### config.mk
export PLATFORM = ihp-sg13g2
export DESIGN_NAME = mu0_flag_unit
export DESIGN_NICKNAME = d
export VERILOG_FILES = /design/src/rtl/mu0_flag_unit.sv
export SDC_FILE = /design/constraint.sdc
export NUM_CORES = 1
export LEC_CHECK = 0
export BUFFER_PORTS_ARGS = -buffer_cell sg13g2_buf_2
export CAP_MARGIN = 0
export CORE_AREA = 17 17 80 83
export CTS_BUF_LIST = sg13g2_buf_4 sg13g2_buf_8 sg13g2_buf_16
export DETAILED_ROUTE_END_ITERATION = 12
export DIE_AREA = 0 0 97 100
export HOLD_SLACK_MARGIN = 0.08
export PLACE_DENSITY = 0.51
export SYNTH_ARGS = -nofsm -noshare
export SYNTH_HDL_FRONTEND = slang
export SYNTH_SLANG_ARGS = --single-unit
### constraint.sdc
create_clock -name clk -period 1.2 [get_ports clk]
set_clock_uncertainty 0.15 [all_clocks]
set_input_delay 0.12 -clock clk [delete_from_list [all_inputs] [get_ports clk]]
set_output_delay 0.12 -clock clk [all_outputs]
set_load 0.01 [all_outputs]
### src/rtl/mu0_flag_unit.sv
// Registered N/Z/C/V status flags, sticky overflow VS and branch-condition decode for MU0.
// Optional macro FLAG_SHADOW_EN adds a 4-bit interrupt shadow of the flags (irq_save/irq_restore).
module mu0_flag_unit #(
  parameter int WIDTH        = 16,
  parameter bit CLR_ON_RESET = 1'b1
) (
  input  logic             clk,
  input  logic             reset,
  input  logic [WIDTH-1:0] result,
  input  logic             alu_cout,
  input  logic             a_msb,
  input  logic             b_msb,
  input  logic             alu_sub,
  input  logic             flag_we,
  input  logic             flag_ld,
  input  logic [3:0]       flag_din,
  input  logic             vs_clr,
  input  logic             irq_save,
  input  logic             irq_restore,
  input  logic [3:0]       cond,
  output logic             N,
  output logic             Z,
  output logic             C,
  output logic             V,
  output logic             VS,
  output logic             cond_true
);

  // No handshake: all writes are single-cycle strobes sampled on the rising edge.
  logic [3:0] flags;
  logic [3:0] alu_flags;
  logic [3:0] shadow_val;
  logic       v_calc;
  logic       restore_win;
  logic       vs_q;

  // Signed overflow: operands agree in sign (B after inversion for subtract) but result differs.
  assign v_calc    = (a_msb == (b_msb ^ alu_sub)) && (result[WIDTH-1] != a_msb);
  assign alu_flags = {result[WIDTH-1], (result == '0), alu_cout, v_calc};

`ifdef FLAG_SHADOW_EN
  logic [3:0] shadow;

  // Shadow always captures the pre-update flags, so save+restore performs a swap.
  always_ff @(posedge clk) begin
    if (reset) begin
      shadow <= 4'b0000;
    end else if (irq_save) begin
      shadow <= flags;
    end
  end

  assign restore_win = irq_restore;
  assign shadow_val  = shadow;
`else
  logic unused_irq;
  assign unused_irq  = irq_save ^ irq_restore;
  assign restore_win = 1'b0;
  assign shadow_val  = 4'b0000;
`endif

  always_ff @(posedge clk) begin
    if (reset) begin
      flags <= 4'b0000;
    end else if (restore_win) begin
      flags <= shadow_val;
    end else if (flag_ld) begin
      flags <= flag_din;
    end else if (flag_we) begin
      flags <= alu_flags;
    end
  end

  always_ff @(posedge clk) begin
    if (reset) begin
      if (CLR_ON_RESET) begin
        vs_q <= 1'b0;
      end
    end else if (flag_we && !flag_ld && !restore_win && v_calc) begin
      vs_q <= 1'b1;
    end else if (vs_clr) begin
      vs_q <= 1'b0;
    end
  end

  assign {N, Z, C, V} = flags;
  assign VS           = vs_q;

  always_comb begin
    cond_true = 1'b0;
    case (cond)
      4'd0:    cond_true = 1'b1;
      4'd1:    cond_true = Z;
      4'd2:    cond_true = ~Z;
      4'd3:    cond_true = N;
      4'd4:    cond_true = ~N;
      4'd5:    cond_true = C;
      4'd6:    cond_true = ~C;
      4'd7:    cond_true = V;
      4'd8:    cond_true = ~V;
      4'd9:    cond_true = (N == V);
      4'd10:   cond_true = (N != V);
      4'd11:   cond_true = ~Z & (N == V);
      4'd12:   cond_true = Z | (N != V);
      4'd13:   cond_true = C & ~Z;
      4'd14:   cond_true = ~C | Z;
      default: cond_true = 1'b0;
    endcase
  end

endmodule

**After elaboration in Yosys (flattened, before gate mapping)**

Cells that the tools add are included.

- Output and inout port bits: 6
- Register bits: 5
- Logic and storage cells: 42
- Input bits: 35

- Bitwise gates (word level): 9
- Eq/ne operators: 18
- Multiplexer cells: 5
- Reductions and logical operators: 8

Operator list:

| cell | count |
|---|---|
| 4-bit equality test (second input constant) | 7 |
| 4-bit by 3-bit equality test with 1-bit output (second input constant) | 4 |
| 16-bit logical NOT | 1 |
| 1-bit one-hot mux with 15 select lines | 1 |
| 4-bit by 2-bit equality test with 1-bit output (second input constant) | 2 |
| 4-bit two-way mux | 2 |
| 4-bit by 1-bit equality test with 1-bit output (second input constant) | 1 |
| 4-bit logical NOT | 1 |
| 1-bit inverter | 4 |
| 2-bit nonzero test | 2 |
| 1-bit logical AND | 3 |
| 1-bit bitwise AND | 2 |
| 1-bit equality test | 2 |
| 1-bit two-way mux | 2 |
| 1-bit != test | 2 |
| 1-bit OR | 2 |
| 1-bit logical NOT | 1 |
| 1-bit bitwise XOR | 1 |

**Depth between registers and ports, before layout**

Gate-level depths: netlist (run 1).

- Depth in word-level cells: 5
- Depth in mapped cells: 6
- Gate-level depth less buffers: 5

**Least setup slack after synthesis (run 1)**

Ideal clock, no wire load.

- Path kind: register to output
- Start: register flags[3]
- End: output port cond_true
- Data arrival time: 0.798 ns
- Stages on the path, launching flop included: 7
- Setup slack: 0.132 ns
- Data required time: 0.930 ns
- Path buffers: 1
- Cells stage by stage: dfrbpq_1 > buf_16 > xnor2_1 > a22oi_1 > a221oi_1 > o21ai_1 > nor2b_1

- Cells in the longest elaborated chain, start to end: 3
- Elaborated cells between the ends (all ways): 6
- Classes of those cells: 2 x eq/ne; 1 x mux; 3 x bitwise

RTL lines:

| what | line | RTL |
|---|---|---|
| start: declaration | 30 | `logic [3:0] flags;` |
| start signal: assignment | 66 | `flags <= shadow_val;` |
| start signal: assignment | 68 | `flags <= flag_din;` |
| start signal: assignment | 70 | `flags <= alu_flags;` |
| 1-bit != test / 1-bit equality test (equally long branches) | - |  |
| 1-bit OR / 1-bit bitwise AND (equally long branches) | 104, 103 |  |
| 1-bit one-hot mux with 15 select lines * | 91 | `case (cond)` |
| end: declaration | 26 | `output logic cond_true` |

Every way passes the cells marked *; elsewhere a longest branch is shown, timed or not.

**Final worst setup path (run 1)**

Ends and elaborated chain as after synthesis.

==> summary.md, run 1 <==
| Metric | Value |
|---|---|
| Status | finished, violations left |
| Failing checks | negative setup slack |
| Detailed-router iteration count before antenna repair | 2 |
| Core area | 3770 µm² |
| Min cycle time layout | around 1.3 ns |
| Nets | between 150 and 200 |
| TritonCTS buffer count | 3 |
| ANT cells | 0 |
| GPL Wtd Cong | approximately 0.57 |
| Total Power | about 550 µW |
| MaxCap Viol Count | 0 |
| Post-Syn Instances | 71 |
| Largest net degree at the start of global routing | 9 |
| Leak Pwr | between 100 and 150 nW |
| RSZ-0062 raised after global routing | yes |
| Fmax | between 0.7 and 0.8 GHz |
| DRC viols | 0 |
| IO buf count | 38 |
| Distinct cells, synth | 24 |
| Slew headroom | between 90% and 100% |
| Setup slack, reg-to-reg | slightly above 0.3 ns |
| Drt wl/cell | 20.7 µm |
| Routed via count | slightly above 700 |
| First-pass GRT wire length | just under 5000 µm |
| Hold Path Depth | 5 |
| DR vias/cell | between 4 and 5 |
| Dpl cells | between 100 and 150 |
| Seq/Total Area, Yosys | 26.3% |
| Overall Global Routing Usage | 4.60% |
| WP data required | between 0.9 and 1 ns |
| Iteration-0 DRC Markers | 30 |
| Min-delay src | alu_cout |
| Synth Register Bits | 5 |
| Die Ht | ~100 µm |
| Crit Path Category | reg2out |
| Worst Hold Class | in2reg |
| Final setup margin | -0.101 ns |
| Fin. Hold Viols | 0 |
| Pins over their fanout limit | 0 |
| Vias in the first global route | ~760 |
| Filler Cells Inserted | 238 |
| Non-filler cells, final | ~150 |
| Final period util | 108% |
| Final Core Density | a little under half |
| Slew @ Worst Pin | ~0.14 ns |
| Cell type with the largest total area after synthesis | dfrbpq_1 |
| Crit. End Element | output port |
| HPWL Detailed | 2260 µm |
| Metal2 Wirelength | approximately 1500 µm |
| WHS Endpoint | flags[1]$_SDFFE_PP0P_ |
| Row count | 16 |
| Top routing layer in use | Metal4 |
| Worst R2R End | flags[0]$_SDFFE_PP0P_ |
| Arrival time worst endpoint | between 1 and 1.5 ns |
| Metal4 WL | approximately 21 µm |
| Avg Inst Size Synth | ~13 µm² |
| Final setup vio count | 1 |
| CTS sink count | 5 |
| Placed Area | 1280 µm² |
| Worst Hold Slack | 0.0578 ns |
| CP Max Fanout | 5 |
| Worst setup SP type | flop |
| Area contributors post-synth | dfrbpq_1 26%, a21oi_1 12%, nor4_1 5.8%, buf_16 4.9%, nand2b_1 4.9% |
| Reg2reg start | flags[0]$_SDFFE_PP0P_ |
| Clock slew at reported path FFs | roughly 0.030 ns |
| Worst reg-to-reg path cell count | 5 |
| Horiz. Die Dim | between 90 and 100 µm |
| Initial antenna violation count | 0 |
| Post-synth top area share | a little over a quarter |
| Register area | between 200 and 300 µm² |
| Final Cell Area | roughly 1700 µm² |
| Final WL | 3020 µm |
| Slew Limit Fails | 0 |
| Number of synthesis warnings | 1 |
| I/O pin total | 41 |
| Area Overhead vs Synth | 85.4% |
| Htree depth | 1 |
| Worst-skew pair later-pin latency | 0.16 ns |
| Multi-input combinational cell area | roughly 600 µm² |
| Metal3 WL | 1450 µm |
| Well-Tap Cells | 0 |
| Synth Flop Type | dfrbpq_1 |
| PwrDens | roughly 320 nW/µm² |
| Synth Cell Area | ~930 µm² |
| Grt ovf | 0 |
| CTS tree | built |
| Die area | ~9700 µm² |
| Post-DRT Antenna Nets | 0 |
| Layout cell share with drive strength beyond 1 | between 30 and 40% |
| Clk buf depth | 2 |
| Starting Density | 24.7% |
| Clock Tree Root | buf_4 |
| VDD IR max | about 2800 µV |
-- registers in the layout, summed over array words and instances, names as in the netlist --
name and cells:
VS 1, flags 4
-- critical path, cell delays in order, from the launching register on --
cell and delay [ns]:
dfrbpq_2 0.20, buf_8 0.08, buf_1 0.07, buf_1 0.08, a21oi_1 0.08, a21oi_1 0.08
a221oi_1 0.15, nor2b_1 0.05, buf_2 0.08
-- layout make-up --
type                    instances  area share, %
clock inverters                 1          0.315
multi-input cells              58           34.5
flip-flops and latches          5           14.5
tie cells                       5           2.10
repair buffers                 70           44.8
inverters                       4           1.26
clock buffers                   3           2.52
-- report_power, final --
part | switching (mW) | internal [mW]
sequential | 0.00787 | 0.238
combinational | 0.0593 | 0.107
clock | 0.0437 | 0.0934
total | 0.111 | 0.438
-- layer usage --
layer	vias to the layer above	track usage, %
Metal1	406	-
Metal2	303	11.3
Metal3	4	7.60
Metal4	0	0
Metal5	-	0
-- worst max-delay path by stage --
stage | from | cells past startpoint | to
final | flags[3]$_SDFFE_PP0P_ | 8 | cond_true
after global routing | flags[3]$_SDFFE_PP0P_ | 7 | cond_true
after CTS | flags[3]$_SDFFE_PP0P_ | 7 | cond_true
after detailed placement | flags[3]$_SDFFE_PP0P_ | 7 | cond_true
after global placement | flags[3]$_SDFFE_PP0P_ | 7 | cond_true
after floorplan | flags[3]$_SDFFE_PP0P_ | 6 | cond_true
-- layout by cell type (no fill, tap or decap) --
cell type      instances
buf_2                 38
dlygate4sd3_1         18
buf_1                 12
a21oi_1               11
tiehi                  5
nand2b_1               5
o21ai_1                5
nand2_1                5
inv_1                  5
nor4_1                 5
nor2b_1                4
nand3b_1               3
a221oi_1               3
nor2_1                 3
buf_4                  3
dfrbpq_2               3
dfrbpq_1               2
mux2_1                 2
and2_1                 2
xnor2_1                2
nor3_1                 2
buf_8                  2
nand3_1                1
xor2_1                 1
a22oi_1                1
and3_1                 1
a21oi_2                1
nand4_1                1
-- timing repair --
action / in CTS / in global routing
resized for setup: 4 / 1
hold endpoints to repair: 5 / 2
pin swaps: 1 / 3
setup buffers: 1 / 8
hold buffers: 18 / 2
setup endpoints to repair: 1 / 3
-- Yosys cell counts, types with 2 or more instances --
library cell and number:
nor3_1 2, and2_1 2, nand2b_1 5, a221oi_1 3
mux2_1 2, o21ai_1 5, a21oi_1 12, xnor2_1 2
nor2b_1 4, dfrbpq_1 5, nand2_1 5, nor4_1 5
nor2_1 3, nand3b_1 3, inv_1 4
-- logic make-up after synthesis --
| group | share of synthesized area, % |
|---|---|
| compound gates | 22.4 |
| xor+xnor | 4.68 |
| buf+inv | 9.55 |
| flops | 26.3 |
| mux | 3.90 |
| other cells | 0.780 |
| simple gates | 32.4 |
-- stage by stage --
step / TNS [ns] / setup WS, ns
2_1_floorplan: 0 / 0.132
3_3_place_gp: 0 / 0.0426
3_5_place_dp: 0 / 0.0105
4_1_cts: -0.0718 / -0.0718
5_1_grt: -0.154 / -0.154
6_report: -0.101 / -0.101
Note: power is estimated with default switching activity, not from simulation.
==> run 2: changes to the inputs <==
==> config.mk (replaced) <==
export PLATFORM = ihp-sg13g2
export DESIGN_NAME = mu0_flag_unit
export DESIGN_NICKNAME = d
export VERILOG_FILES = /design/src/rtl/mu0_flag_unit.sv
export SDC_FILE = /design/constraint.sdc
export NUM_CORES = 1
export LEC_CHECK = 0
export CAP_MARGIN = 0
export CORE_AREA = 17 17 80 83
export CTS_BUF_LIST = sg13g2_buf_4 sg13g2_buf_8 sg13g2_buf_16
export DETAILED_ROUTE_END_ITERATION = 12
export DIE_AREA = 0 0 97 100
export DONT_BUFFER_PORTS = 1
export HOLD_SLACK_MARGIN = 0.08
export PLACE_DENSITY_LB_ADDON = 0.25
export SLEW_MARGIN = 25
export SYNTH_ARGS = -nofsm -noshare
export SYNTH_HDL_FRONTEND = slang
export SYNTH_SLANG_ARGS = --single-unit
==> run 2 against run 1 <==
  * The run ends with negative hold slack, negative setup slack unresolved
  * Combinational power down 52%
  * Largest power group unchanged
  * Via count down 29%
  * Wire length down 25%
  * Clock power about the same
  * Core utilization shrank 16 points
  * Critical path depth fell by 2
  * Setup slack better by 0.076 ns
  * Sequential power hardly changed
  * Cell count shrank 41%
  * Sequential cell count unchanged
==> summary.md, run 2 (synthesis results as in run 1) <==
| Metric | Value |
|---|---|
| Worst Hold Slack | -0.0511 ns (was 0.0578 ns) |
| Clock Tree Root | buf_4 (unchanged) |
| Htree depth | 1 (unchanged) |
| Largest net degree at the start of global routing | 11 (was 9) |
| Comb pwr share | 17.1% (was 30.3%) |
| Failing checks | negative hold slack, negative setup slack (was negative setup slack) |
| WP data required | 0.93 ns (about the same) |
| TritonCTS buffer count | 3 (unchanged) |
| Status | finished, violations left (unchanged) |
| CTS sink count | 5 (unchanged) |
| Well-Tap Cells | 0 (unchanged) |
| Setup tns final | -0.0252 ns (was -0.101 ns) |
| Drt wl/cell | 26.2 µm (was 20.7 µm) |
| Crit. End Element | output port (unchanged) |
| Worst-skew pair later-pin latency | 0.16 ns (about the same) |
| Overall Global Routing Usage | 3.55% (was 4.60%) |
| Filler Cells Inserted | 271 (was 238) |
| Leak Pwr | 169 nW (was 141 nW) |
| ANT cells | 0 (unchanged) |
| Crit path largest cell delay | 0.23 ns (was 0.20 ns) |
| Most flops, register | flags (unchanged) |
| P_sw | 88.1 µW (was 111 µW) |
| Worst path buffer plus inverter count | 1 (was 4) |
| GPL Wtd Cong | 0.577 (was 0.573) |
| Hold_buf cts | 6 (was 18) |
| Die Ht | 100 µm (unchanged) |
| CTS tree | built (unchanged) |
| Detailed-router iteration count before antenna repair | 4 (was 2) |
| VDD IR max | 2240 µV (was 2780 µV) |
| Final setup vio count | 1 (unchanged) |
| Slew @ Worst Pin | 0.151 ns (was 0.140 ns) |
| DR vias/cell | 5.86 (was 4.88) |
| Slew Limit Fails | 0 (unchanged) |
| DRC viols | 0 (unchanged) |
| Routed via count | 504 (was 713) |
| Worst Hold Class | in2reg (unchanged) |
| Core area | 3770 µm² (unchanged) |
| Pins over their fanout limit | 0 (unchanged) |
| Horiz. Die Dim | 97 µm (unchanged) |
| Family with the most delay on the worst path | compound AO/OA/AOI/OAI gates (was buffers and inverters) |
| Starting Density | 24.7% (unchanged) |
| Part of the power in registers | 53.0% (was 44.7%) |
| IO buf count | 0 (was 38) |
| Final WL | 2260 µm (was 3020 µm) |
| Worst setup SP type | flop (unchanged) |
| Iteration-0 DRC Markers | 31 (was 30) |
| Non-filler cells, final | 86 (was 146) |
| Top routing layer in use | Metal4 (unchanged) |
| Area Overhead vs Synth | 18.7% (was 85.4%) |
| HPWL Detailed | 1860 µm (was 2260 µm) |
| Clock slew at reported path FFs | 0.03 ns (about the same) |
| Switching share of power | 18.9% (was 20.2%) |
| Clk buf depth | 2 (unchanged) |
| I/O pin total | 41 (unchanged) |
| Metal4 WL | 21 µm (unchanged) |
| Row count | 16 (unchanged) |
| Vias in the first global route | 594 (was 759) |
| Initial antenna violation count | 0 (unchanged) |
| Fin. Hold Viols | 2 (was 0) |
| Commonest non-fill, non-tap cell in the layout | a21oi_1 (was buf_2) |
| Max reg flops | 4 (unchanged) |
| Die area | 9700 µm² (unchanged) |
| Metal3 WL | 1110 µm (was 1450 µm) |
| Layout cell share with drive strength beyond 1 | 14.0% (was 32.2%) |
| Post-DRT Antenna Nets | 0 (unchanged) |
| Clock power frac | 29.9% (was 25.0%) |
| Grt ovf | 0 (unchanged) |
| CP Max Fanout | 7 (was 5) |
| Metal2 Wirelength | 1120 µm (was 1550 µm) |
| Crit Path Category | reg2out (unchanged) |
| Most common cell on crit path | o21ai_1 |
| Slew headroom | 94.0% (was 94.4%) |
| RSZ-0062 raised after global routing | yes (unchanged) |
| Dpl cells | 76 (was 115) |
| First-pass GRT wire length | 3660 µm (was 4830 µm) |
| CP max-delay cell | dfrbpq_2 (unchanged) |
| CP cell instances | buf_8 > nand3b_1 > o21ai_1 > o21ai_1 > a221oi_1 > nor2b_2 (was buf_8 > buf_1 > buf_1 > a21oi_1 > a21oi_1 > a221oi_1 > nor2b_1 > buf_2) |
| Final period util | 102% (was 108%) |
| Fmax | 0.816 GHz (was 0.768 GHz) |
| Arrival time worst endpoint | 0.96 ns (was 1.03 ns) |
| Final setup margin | -0.0252 ns (was -0.101 ns) |
| PwrDens | 423 nW/µm² (was 318 nW/µm²) |
| Min cycle time layout | 1.23 ns (was 1.30 ns) |
| MaxCap Viol Count | 0 (unchanged) |
| Internal Pwr Total | 379 µW (was 438 µW) |
| Nets | 122 (was 182) |
==> run 2: worst paths after layout <==
| check | start | end | slack (ns) | cells past startpoint |
|---|---|---|---|---|
| setup / recovery | flags[3]$_SDFFE_PP0P_ | cond_true | -0.03 | 6 |
| hold / removal | flag_ld | flags[3]$_SDFFE_PP0P_ | -0.05 | 3 |
| setup reg to reg | flags[0]$_SDFFE_PP0P_ | flags[0]$_SDFFE_PP0P_ | 0.05 | 5 |
| hold reg to reg | flags[2]$_SDFFE_PP0P_ | flags[2]$_SDFFE_PP0P_ | 0.34 | 4 |
==> run 2: metal layers <==
layer / global-route usage (%) / up-vias
Metal1: - / 284
Metal2: 8.63 / 214
Metal3: 5.96 / 6
Metal4: 0 / 0
Metal5: 0 / -
==> run 2: metrics by stage <==
step                cell area (µm²)  hold slack, ns  power (mW)  setup slack, ns  util (%)
finish                         1100         -0.0511       0.467          -0.0252      29.3
global route                   1100         -0.0329       0.490          -0.0881      29.3
CTS                            1110         -0.0330       0.469          -0.0159      29.5
detailed placement              938          0.0260       0.311           0.0782      24.9
global placement                938          0.0276       0.310           0.0762      24.9
floorplan                       960          0.0227       0.308            0.132         -
==> run 2: layout make-up <==
cell class | count | area [µm²] | share of cell area [%]
Clock buffer | 3 | 43.5 | 3.94
Clock inverter | 1 | 5.44 | 0.493
Inverter | 4 | 23.6 | 2.13
Multi-Input combinational cell | 58 | 610 | 55.2
Sequential cell | 5 | 252 | 22.8
Tie cell | 5 | 36.3 | 3.28
Timing Repair Buffer | 10 | 134 | 12.2
==> run 2: power by group through the flow <==
stage               logic (mW)  registers [mW]  clock network [mW]
floorplan               0.0621           0.246                   0
detailed placement      0.0642           0.247                   0
global placement        0.0637           0.246                   0
CTS                     0.0809           0.247               0.142
global route            0.0894           0.249               0.152
finish                  0.0798           0.248               0.140
==> run 2: timing repair <==
| item | 4_1_cts | 5_1_grt |
|---|---|---|
| setup buffers | 1 | 0 |
| gates resized for setup | 5 | 3 |
| hold endpoints to repair | 5 | 2 |
| setup endpoints to repair | 1 | 3 |
| pin swaps | 2 | 0 |
==> run 2: tightest hold or removal path, stage by stage <==
cell and delay [ns]:
a21oi_2 0.02, a21oi_1 0.05, nor2_1 0.04
==> run 3: changes to the inputs <==
--- a/config.mk
+++ b/config.mk
@@ -6,10 +6,10 @@
 export NUM_CORES = 1
 export LEC_CHECK = 0
 export CAP_MARGIN = 0
-export CORE_AREA = 17 17 80 83
+export CORE_AREA = 20 20 83 86
 export CTS_BUF_LIST = sg13g2_buf_4 sg13g2_buf_8 sg13g2_buf_16
 export DETAILED_ROUTE_END_ITERATION = 12
-export DIE_AREA = 0 0 97 100
+export DIE_AREA = 0 0 103 106
 export DONT_BUFFER_PORTS = 1
 export HOLD_SLACK_MARGIN = 0.08
 export PLACE_DENSITY_LB_ADDON = 0.25
==> run 3 against run 2 <==
  * Combinational power grew 17%
  * Via count grew 6.3%
  * Core utilization grew 3.2 points
  * Wire length grew 15%
  * Sequential share of layout area shrank 2.3 points
  * Setup slack lost 0.0030 ns
  * Register-to-register slack is essentially flat
  * Sequential cell count is the same
  * Die area grew 13%
  * The run ends with negative setup slack unresolved
  * Worst hold slack gained 0.24 ns
==> summary.md, run 3 (synthesis results as in run 1) <==
| Metric | Value |
|---|---|
| Status | finished, violations left (unchanged) |
| Failing checks | negative setup slack (was negative hold slack, negative setup slack) |
| Post-DRT Antenna Nets | 0 (unchanged) |
| GPL Wtd Cong | 0.602 (was 0.577) |
| Metal3 Track Usage GR | 5.43% (was 5.96%) |
| Die Ht | 106 µm (was 100 µm) |
| Pins over their fanout limit | 0 (unchanged) |
| I/O pin total | 41 (unchanged) |
| Crit Path Category | reg2out (unchanged) |
| DRC viols | 0 (unchanged) |
| Nets | 132 (was 122) |
| First-pass GRT wire length | 3890 µm (was 3660 µm) |
| Total Power | 483 µW (was 467 µW) |
| Overall Global Routing Usage | 3.44% (was 3.55%) |
| Grt ovf | 0 (unchanged) |
| Iteration-0 DRC Markers | 38 (was 31) |
| Fin. Hold Viols | 0 (was 2) |
| CTS tree | built (unchanged) |
| Max reg flops | 4 (unchanged) |
| Slew Limit Fails | 0 (unchanged) |
| MaxCap Viol Count | 0 (unchanged) |
| HPWL Detailed | 2030 µm (was 1860 µm) |
| WP data required | 0.93 ns (about the same) |
| Initial antenna violation count | 0 (unchanged) |
| Final Cell Area | 1230 µm² (was 1100 µm²) |
| Setup tns final | -0.0283 ns (was -0.0252 ns) |
| Dpl ws | 0.0522 ns (was 0.0782 ns) |
| DR vias/cell | 5.58 (was 5.86) |
| ANT cells | 0 (unchanged) |
| Setup slack, reg-to-reg | 0.06 ns (was 0.05 ns) |
| Metal3 WL | 1210 µm (was 1110 µm) |
| Final WL | 2590 µm (was 2260 µm) |
| Final period util | 102% (about the same) |
| Drt wl/cell | 27.0 µm (was 26.2 µm) |
| Detailed-router iteration count before antenna repair | 2 (was 4) |
| Min cycle time layout | 1.23 ns (about the same) |
| Most flops, register | flags (unchanged) |
| Fmax | 0.814 GHz (was 0.816 GHz) |
| Multi-input combinational cell area | 617 µm² (was 610 µm²) |
| RSZ-0062 raised after global routing | yes (unchanged) |
| Final setup vio count | 1 (unchanged) |
| Row count | 16 (unchanged) |
| Layer with the highest usage | Metal2 (unchanged) |
| Slew headroom | 93.9% (was 94.0%) |
| Well-Tap Cells | 0 (unchanged) |
| Grt Metal2 use | 8.83% (was 8.63%) |
| CP Max Fanout | 6 (was 7) |
| Arrival time worst endpoint | 0.96 ns (about the same) |
| Leak Pwr | 165 nW (was 169 nW) |
| Crit. End Element | output port (unchanged) |
| Core area | 3770 µm² (unchanged) |
| Starting Density | 24.7% (unchanged) |
| Final Core Density | 32.5% (was 29.3%) |
| Die area | 10900 µm² (was 9700 µm²) |
| Clock Tree Root | buf_4 (unchanged) |
| IO buf count | 0 (unchanged) |
| CTS sink count | 5 (unchanged) |
| Final setup margin | -0.0283 ns (was -0.0252 ns) |
| Horiz. Die Dim | 103 µm (was 97 µm) |
| VDD IR max | 6090 µV (was 2240 µV) |
| Routed via count | 536 (was 504) |
| TritonCTS buffer count | 3 (unchanged) |
| Worst setup SP type | flop (unchanged) |
| Vias in the first global route | 548 (was 594) |
| Worst Hold Class | in2out (was in2reg) |
| Largest net degree at the start of global routing | 11 (unchanged) |
| Clock slew at reported path FFs | 0.03 ns (about the same) |
| PwrDens | 394 nW/µm² (was 423 nW/µm²) |
| Filler Cells Inserted | 258 (was 271) |
| Clk buf depth | 2 (unchanged) |
| Worst-skew pair later-pin latency | 0.16 ns (about the same) |
| Metal4 usage | 0% (unchanged) |
| Register area | 252 µm² (unchanged) |
| Slew @ Worst Pin | 0.152 ns (was 0.151 ns) |
| Commonest non-fill, non-tap cell in the layout | a21oi_1 (unchanged) |
| Metal2 Wirelength | 1370 µm (was 1120 µm) |
| Metal4 WL | 10 µm (was 21 µm) |
| Commonest cells after routing, fill and taps aside | 11 x a21oi_1, 10 x dlygate4sd3_1, 7 x buf_1 |
| Layout cell share with drive strength beyond 1 | 15.6% (was 14.0%) |
| Htree depth | 1 (unchanged) |
| Area Overhead vs Synth | 31.8% (was 18.7%) |
| Placed Area | 929 µm² (was 938 µm²) |
-- run 3: changes by cell type in the layout (fill, tap and decap cells not counted), sizes merged --
cell         before  now
dlygate4sd2       0    1
dlygate4sd3       5   10
buf               8   12
-- run 3: area by class of cell --
type                       instances  share of cell area (%)
sequential                         5                    20.6
tie                                5                    2.96
timing repair buffer              20                    20.1
inverter                           4                    2.07
clock buffer                       3                    3.55
clock inverter                     1                   0.444
multi-input combinational         58                    50.3
-- run 3: metrics by stage --
stage	instances	hold WS (ns)
2_1_floorplan	75	0.0227
3_3_place_gp	77	0.0278
3_5_place_dp	77	0.0267
4_1_cts	94	0.193
5_1_grt	96	0.202
6_report	96	0.192
-- run 3: worst max-delay path: stages (launching register included) --
cell and delay [ns]:
dfrbpq_2 0.22, buf_2 0.10, nand2b_1 0.06, o21ai_1 0.09
o21ai_1 0.08, a221oi_1 0.17, nor2b_2 0.07
-- run 3: final timing paths --
path | startpoint | to | depth (start not counted)
max | flags[3]$_SDFFE_PP0P_ | cond_true | 6
min | cond[3] | cond_true | 2
max reg2reg | flags[2]$_SDFFE_PP0P_ | flags[2]$_SDFFE_PP0P_ | 5
min reg2reg | flags[3]$_SDFFE_PP0P_ | flags[3]$_SDFFE_PP0P_ | 5
-- run 3: layer usage --
layer	share of wire (%)	vias to the layer above
Metal1	-	307
Metal2	53	227
Metal3	47	2
Metal4	0.39	0
Metal5	0	-
-- run 3: where the power goes --
part	switching (mW)	internal (mW)
logic	0.0370	0.0561
registers	0.00926	0.238
clock network	0.0485	0.0935
-- run 3: what timing repair did --
action                     4_1_cts  5_1_grt
pin swaps                        1        1
gates resized for setup          7        6
hold endpoints to repair         5        1
hold buffers                    11        1
cloned                           0        0
setup buffers                    2        2
setup endpoints to repair        1        5
